## src/rtl/matrix_key_pkg.sv

```systemverilog
// Shared constants and types for the 4x4 matrix key scanner.
// Optional build macro: MATRIX_KEY_SCAN_COL_SYNC_EN (column synchronizer).
package matrix_key_pkg;

    localparam int MK_ROWS = 4;
    localparam int MK_COLS = 4;
    localparam int MK_KEYS = 16;

    typedef logic [1:0] row_idx_t;

    localparam logic [MK_ROWS-1:0] ROW_DRIVE [MK_ROWS] = '{
        4'b1110,
        4'b1101,
        4'b1011,
        4'b0111
    };

endpackage

```

## src/rtl/matrix_key_debounce.sv

```systemverilog
// Frame-level debounce: key follows the frame vector once it has
// matched the previous frame DEBOUNCE_CNT times in a row.
module matrix_key_debounce
    import matrix_key_pkg::*;
#(
    parameter int DEBOUNCE_CNT = 4
) (
    input  logic               clk,
    input  logic               rst,
    input  logic [MK_KEYS-1:0] frame_i,
    input  logic               strobe_i,
    output logic [MK_KEYS-1:0] key_o
);

    localparam int CNT_W = $clog2(DEBOUNCE_CNT + 1);
    localparam logic [CNT_W:0] CNT_MAX = (CNT_W + 1)'(DEBOUNCE_CNT);

    logic [CNT_W-1:0]   cnt_q, cnt_d;
    logic [CNT_W:0]     cnt_p1;
    logic [MK_KEYS-1:0] prev_q, prev_d;
    logic [MK_KEYS-1:0] key_q, key_d;
    logic               match;

    always_comb begin
        cnt_d  = cnt_q;
        prev_d = prev_q;
        key_d  = key_q;
        cnt_p1 = {1'b0, cnt_q} + 1'b1;
        match  = (frame_i == prev_q);
        if (strobe_i) begin
            prev_d = frame_i;
            if (match) begin
                // Saturate so a long-held key never wraps the counter.
                if (cnt_p1 >= CNT_MAX) begin
                    cnt_d = CNT_MAX[CNT_W-1:0];
                    key_d = frame_i;
                end else begin
                    cnt_d = cnt_p1[CNT_W-1:0];
                end
            end else begin
                cnt_d = '0;
            end
        end
    end

    always_ff @(posedge clk) begin
        if (rst) begin
            cnt_q  <= '0;
            prev_q <= '0;
            key_q  <= '0;
        end else begin
            cnt_q  <= cnt_d;
            prev_q <= prev_d;
            key_q  <= key_d;
        end
    end

    assign key_o = key_q;

endmodule

```

## src/rtl/matrix_key_scan.sv

```systemverilog
// 4x4 key matrix scanner: one-cold row drive, end-of-slot column sampling.
// Define MATRIX_KEY_SCAN_COL_SYNC_EN to add a 2-flop column synchronizer.
module matrix_key_scan
    import matrix_key_pkg::*;
#(
    parameter int SCAN_DIV     = 50000,
    parameter int DEBOUNCE_CNT = 4
) (
    input  logic               clk,
    input  logic               rst,
    input  logic [MK_COLS-1:0] col,
    output logic [MK_ROWS-1:0] row,
    output logic [MK_KEYS-1:0] key,
    output logic               frame_done
);

    localparam int DIV_W = $clog2(SCAN_DIV);

    logic [DIV_W-1:0]   div_q, div_d;
    row_idx_t           idx_q, idx_d;
    logic [MK_ROWS-1:0] row_q, row_d;
    logic [MK_KEYS-1:0] snap_q, snap_d;
    logic [MK_KEYS-1:0] frame_vec;
    logic               fd_q;
    logic               sample;
    logic               frame_end;
    logic [MK_COLS-1:0] col_s;

`ifdef MATRIX_KEY_SCAN_COL_SYNC_EN
    logic [MK_COLS-1:0] sync1_q, sync2_q;

    always_ff @(posedge clk) begin
        if (rst) begin
            sync1_q <= '1;
            sync2_q <= '1;
        end else begin
            sync1_q <= col;
            sync2_q <= sync1_q;
        end
    end

    assign col_s = sync2_q;
`else
    assign col_s = col;
`endif

    assign sample    = (div_q == DIV_W'(SCAN_DIV - 1));
    assign frame_end = sample && (idx_q == row_idx_t'(MK_ROWS - 1));

    // frame_vec already holds the current row's columns, so on the last
    // row it is the complete frame handed to the debouncer.
    always_comb begin
        frame_vec = snap_q;
        frame_vec[{idx_q, 2'b00} +: MK_COLS] = ~col_s;
    end

    always_comb begin
        div_d  = div_q + 1'b1;
        idx_d  = idx_q;
        snap_d = snap_q;
        if (sample) begin
            div_d  = '0;
            idx_d  = idx_q + 1'b1;
            snap_d = frame_vec;
        end
        row_d = ROW_DRIVE[idx_d];
    end

    always_ff @(posedge clk) begin
        if (rst) begin
            div_q  <= '0;
            idx_q  <= '0;
            row_q  <= ROW_DRIVE[0];
            snap_q <= '0;
            fd_q   <= 1'b0;
        end else begin
            div_q  <= div_d;
            idx_q  <= idx_d;
            row_q  <= row_d;
            snap_q <= snap_d;
            fd_q   <= frame_end;
        end
    end

    matrix_key_debounce #(
        .DEBOUNCE_CNT(DEBOUNCE_CNT)
    ) u_debounce (
        .clk     (clk),
        .rst     (rst),
        .frame_i (frame_vec),
        .strobe_i(frame_end),
        .key_o   (key)
    );

    assign row        = row_q;
    assign frame_done = fd_q;

endmodule

```

## config.mk

```make
export PLATFORM = ihp-sg13g2
export DESIGN_NAME = matrix_key_scan
export DESIGN_NICKNAME = d
export VERILOG_FILES = /design/src/rtl/matrix_key_pkg.sv /design/src/rtl/matrix_key_debounce.sv /design/src/rtl/matrix_key_scan.sv
export SDC_FILE = /design/constraint.sdc
export NUM_CORES = 1
export LEC_CHECK = 0
export BUFFER_PORTS_ARGS = -buffer_cell sg13g2_buf_2
export CAP_MARGIN = 20
export CELL_PAD_IN_SITES_DETAIL_PLACEMENT = 1
export CELL_PAD_IN_SITES_GLOBAL_PLACEMENT = 1
export CORE_UTILIZATION = 45
export CTS_CLUSTER_DIAMETER = 100
export DETAILED_ROUTE_END_ITERATION = 10
export GPL_ROUTABILITY_DRIVEN = 0
export HOLD_SLACK_MARGIN = 0.08
export PLACE_DENSITY_LB_ADDON = 0.1
export SYNTH_ARGS = -nofsm -noshare
export SYNTH_HDL_FRONTEND = slang
export SYNTH_SLANG_ARGS = --single-unit
```

## constraint.sdc

```tcl
create_clock -name clk -period 3.6 [get_ports clk]
set_input_delay 0.18 -clock clk [delete_from_list [all_inputs] [get_ports clk]]
set_output_delay 0.18 -clock clk [all_outputs]
set_load 0.005 [all_outputs]
```

==> After elaboration in Yosys (flattened, before gate mapping) <==
Cells that the tools add are included.
{ "word_totals": {"ff_bits": 74, "wordCells": 31, "in_bits": 6} }
{ "op_classes": {"bitwise_logic": 2, "muxes": 7, "reduce_logical": 3, "order_cmp": 2, "n_addsub": 4, "shift": 2, "n_eq_ne": 3} }
{ "ops": {"columns": ["operator", "n"], "rows": [
  ["$add 16x1->16 const B", 1],
  ["$bwmux 16", 1],
  ["$eq 16x16->1", 1],
  ["$eq 16x16->1 const B", 1],
  ["$shift 4x6->16 const A", 1],
  ["$shiftx 4x6->16", 1],
  ["$bmux 4 s2", 1],
  ["$mux 4", 2],
  ["$mux 3", 2],
  ["$neg 4->6", 1],
  ["$add 3x1->4 const B", 1],
  ["$ge 4x3->1 const B", 1],
  ["$not 4->4", 1],
  ["$ge 3x3->1 const B", 1],
  ["$not 2->3", 1],
  ["$reduce_and 3->1", 1],
  ["$add 2x1->2 const B", 1],
  ["$eq 2x2->1 const B", 1],
  ["$mux 2", 1],
  ["$reduce_or 2->1", 1],
  ["$logic_and 1x1->1", 1]
]} }

==> Logic depth before layout (Yosys ltp) <==
{ "logic_depth": {"word_depth": 6, "mapped_depth": 10, "depth_no_buf": 6} }

==> Hierarchy <==
From an unflattened synthesis, not the netlist that was laid out.
{ "unflattened": {"cells_unflattened": 396, "hier_area_um2": 6987.2} }
{ "modules_own_cells": {"columns": ["module", "area_each_um2", "cells_per_inst", "n_inst", "seq_area_each_um2"], "rows": [
  ["matrix_key_scan", 3772.1, 217, 1, 1910.6],
  ["matrix_key_debounce", 3215.1, 179, 1, 1714.6]
]} }

==> Worst setup path after synthesis <==
OpenSTA, ideal clock, no wires.
{ "synth_path": {"path_type": "register -> register", "startpoint": "register div_q[6]", "endpoint": "register u_debounce.key_q[14] (netlist: u_debounce.key_o[14])", "n_path_buf": 4, "synth_period_minus_slack_ns": 1.574, "setup_ns": 0.122, "arrival_ns": 1.453, "path_slack_ns": 2.026, "path_stages_with_launch": 11, "cell_sequence": "dfrbpq_1 -> buf_8 -> inv_1 -> or4_1 -> buf_2 -> nor4_2 -> nand4_1 -> nor4_2 -> buf_8 -> buf_16 -> mux2_1"} }
{ "synth_between": {"elab_chain_cells": 3} }
{ "synth_rtl": {"columns": ["element", "line_no", "text"], "rows": [
  ["start, declared", "matrix_key_scan.sv:19", "logic [DIV_W-1:0] div_q, div_d;"],
  ["start signal, assigned", "matrix_key_scan.sv:77", "div_q <= div_d;"],
  ["$eq 16x16->1", "matrix_key_scan.sv:47", "assign sample = (div_q == DIV_W'(SCAN_DIV - 1));"],
  ["$logic_and 1x1->1", "matrix_key_scan.sv:48", "assign frame_end = sample && (idx_q == row_idx_t'(MK_ROWS - 1));"],
  ["$reduce_and 3->1 (no line)", null, null],
  ["end signal, assigned", "matrix_key_debounce.sv:54", "key_q <= key_d;"],
  ["end, declared", "matrix_key_debounce.sv:21", "logic [MK_KEYS-1:0] key_q, key_d;"]
]} }
Every way passes these cells.
A chain may end at the register's enable or synchronous reset.

==> Worst setup path in the final report <==
{ "layout_path": {"startpoint": "register idx_q[1]", "endpoint": "register u_debounce.key_q[5] (netlist: u_debounce.key_o[5])"} }
{ "layout_between": {"elab_chain_cells": 5, "elab_cells_between_ends": 8, "classes_between": "add/sub (1); eq/ne (2); shift (2); mux (1); reduce/logical (2)"} }
{ "layout_rtl": {"columns": ["element", "line_no", "text"], "rows": [
  ["start, declared", "matrix_key_scan.sv:20", "row_idx_t idx_q, idx_d;"],
  ["start signal, assigned", "matrix_key_scan.sv:78", "idx_q <= idx_d;"],
  ["$neg 4->6", "matrix_key_scan.sv:54", "frame_vec[{idx_q, 2'b00} +: MK_COLS] = ~col_s;"],
  ["$shiftx 4x6->16 or $shift 4x6->16 (tied branches)", "matrix_key_scan.sv:54", null],
  ["$bwmux 16", "matrix_key_scan.sv:54", null],
  ["$eq 16x16->1", "matrix_key_debounce.sv:29", "match = (frame_i == prev_q);"],
  ["$reduce_and 3->1 (no line)", null, null]
]} }
Parallel ways exist; a longest one is shown, timed or not.

==> flow_summary.ini <==
[synthesis]
yosysUniqueCellTypes = 33
yosysTopAreaCell = dfrbpq_1
syn_area_per_cell_um2 = 16.1
yosys_warnings = 1
synth_mux_area_share_pct = 4.41
ys_seq_elements = 74
synth_comb_area_leader = simple AND/OR/NAND/NOR gates
syn_inst = 459
yosys.area_share.simple_pct = 25.5
yosys-top-cells-area = dfrbpq_1 (49%), nand2_1 (7.8%), a21oi_1 (5.8%)
synth_area_mm2 = 0.00741
yosysSeqAreaShare_pct = 48.9
synth_top_area_share_pct = 48.9
synth_xor_xnor_area_share_pct = 6.66
synth-compound-area-share_pct = 8.91

[sta]
rsz0062_at_grt = false
worst_slew_pin_slew_ns = 0.520
hold_viol = 0
layout_min_cycle_time_ns = 2.10
finalMaxSlewViolations = 0
setup_violations = 0
max_slew_margin_pct = 79.3
min_period_over_period_pct = 58.3
drv_fanout = 1
finalClockSkew_ns = 0.00945
fin_tns_setup_ns = 0
clock.fmax_mhz = 477

[status]
status = finished, violations left
failed_checks = max-fanout violations

[cts]
cts-root-buf = buf_4
clockBufferDepth = 2
cts_resized = 0
tritoncts = done
post-cts-setup-buffer-count = 0
cts_sinks = 74
clk_latency_ns = 0.34
cts_made_buffers = 17
htreeDepth = 4
clkTransAtPathRegs_ns = 0.04

[routing]
drt_iter0_markers = 103
wire_per_inst_um = 24.9
drc = 0
ant_nets = 0
drt_pre_antenna_iters = 4
viasPerCell = 5.67
routed_wl_um = 14500
vias = 3293

[floorplanning]
n_tap_cell = 0
fp.dieW_um = 163
io_pins = 27
fp.dieH_um = 163
dieArea_mm2 = 0.0267
start_util_pct = 46.5
coreArea_mm2 = 0.0159
std_cell_rows = 33

[hold_path]
hold_class = input pin to register
min_from = rst

[global_route]
grt_max_degree = 17
grt_first_pass_wirelength_um = 23300
overflow = 0
grt_antenna_before_repair = 0
grt_pass1_vias = 3537
grt_usage_pct = 7.79

[finish]
drive_gt1_share_pct = 8.09
fin_area_mm2 = 0.00850
area_delta_synth_final_pct = 14.7
diodes = 0
fillerInstances = 1119
nNetsFinal = 583
postLayoutCoreUtil_pct = 53.3

[place]
numPortBuffers = 26
placedInstanceArea_mm2 = 0.00806
dpl.hpwl_um = 11400

[power_and_ir_drop]
p_leak_uw = 0.438
vdd_drop_max_mv = 2.28
power.density_mw_per_mm2 = 202

[critical_path]
path_class = register to register
required_ns = 3.81
cp-start-kind = register
timing.rr.start = idx_q[1]
crit_fanout = 8
worstSetupStartpoint = idx_q[1]
arrival_ns = 2.31
critPathCaptureType = register

[run]
maxCapViolCount = 0
==> worst max-delay path, stage by stage, from the launching register on <==
cell      delay [ns]
dfrbpq_1        0.21
buf_1           0.16
buf_1           0.21
and2_1          0.18
a21oi_1         0.13
a22oi_1         0.17
nand4_1         0.23
nor4_2          0.23
buf_1           0.24
mux2_1          0.21
==> kinds of logic (layout without fill, tap and decap cells) <==
group | after synthesis | in the layout
AO/OA/AOI/OAI | 70 | 70
XOR/XNOR | 34 | 34
buffers and inverters | 43 | 92
flip-flops | 74 | 74
multiplexers | 18 | 18
other | 1 | 74
AND/OR/NAND/NOR | 219 | 219
==> power breakdown <==
part	internal [uW]	switching, uW	total [uW]
clock network	340	229	569
logic	10.5	29.0	39.5
registers	1110	2.09	1110
==> placed cells by master (no fill, tap or decap), types with 15 or more instances in the layout <==
| cell | Yosys | routed |
|---|---|---|
| nand2_1 | 80 | 80 |
| dfrbpq_1 | 74 | 74 |
| tiehi | 1 | 74 |
| a21oi_1 | 47 | 47 |
| nor2_1 | 34 | 34 |
| nor2b_1 | 34 | 34 |
| buf_1 | 23 | 33 |
| buf_2 | 5 | 26 |
| xnor2_1 | 20 | 20 |
| mux2_1 | 18 | 18 |
| buf_8 | 3 | 16 |
| inv_1 | 9 | 15 |
| nand3_1 | 15 | 15 |
==> metal layers <==
metal | global-route usage (%) | wire, um | vias up
Metal5 | 0 | 0 | -
Metal4 | 0 | 336 | 0
Metal3 | 13.1 | 6750 | 41
Metal2 | 18.7 | 7390 | 1494
Metal1 | - | - | 1758
==> through the flow <==
step / std cells / hold WS, ns / worst slack [ns] / total power (uW)
finish: 581 / 0.104 / 1.50 / 1720
global route: 581 / 0.0973 / 1.30 / 1770
CTS: 580 / 0.0810 / 1.50 / 1730
detailed placement: 557 / 0.299 / 1.51 / 1160
global placement: 557 / 0.298 / 1.54 / 1160
floorplan: 532 / 0.281 / 2.03 / 1150
==> worst paths after layout <==
kind | endpoint | cells past startpoint | slack, ns
setup reg to reg | u_debounce.key_o[5] | 9 | 1.50
setup / recovery | u_debounce.key_o[5] | 9 | 1.50
hold reg to reg | u_debounce.prev_q[10] | 2 | 0.31
hold / removal | u_debounce.key_o[3] | 3 | 0.10
==> sequential cells by signal, indices dropped and copies added (netlist names) <==
signal,cells
u_debounce.cnt_q,3
u_debounce.key_o,16
u_debounce.prev_q,16
snap_q,16
row,4
idx_q,2
div_q,16
frame_done,1
==> area by class of cell <==
| cell class | count | area (um^2) | area share, % |
|---|---|---|---|
| Sequential cell | 74 | 3630 | 42.7 |
| Multi-Input combinational cell | 341 | 3370 | 39.7 |
| Tie cell | 74 | 537 | 6.32 |
| Timing Repair Buffer | 60 | 492 | 5.79 |
| Clock buffer | 17 | 392 | 4.61 |
| Inverter | 9 | 49.0 | 0.577 |
| Clock inverter | 6 | 32.7 | 0.384 |
==> repair_timing <==
item | CTS | global route
hold buffers | 0 | 1
endpoints found under the setup margin | 0 | 0
hold endpoints to repair | 0 | 1
==> synthesized netlist by cell type (all sizes together) <==
master and n:
nor4 8, a21o 3, nand2b 9, inv 9, a22oi 5, nor2 34, or4 3, dfrbpq 74
nor2b 34, mux2 18, nor3 13, nand3 15, and3 3, a21oi 47, nand3b 1, buf 34
and2 5, or3 3, and4 1, nand2 81, o21ai 14, or2 2, nand4 7, xor2 14
a221oi 1, xnor2 20, tiehi 1
(Power assumes the default switching activity.)
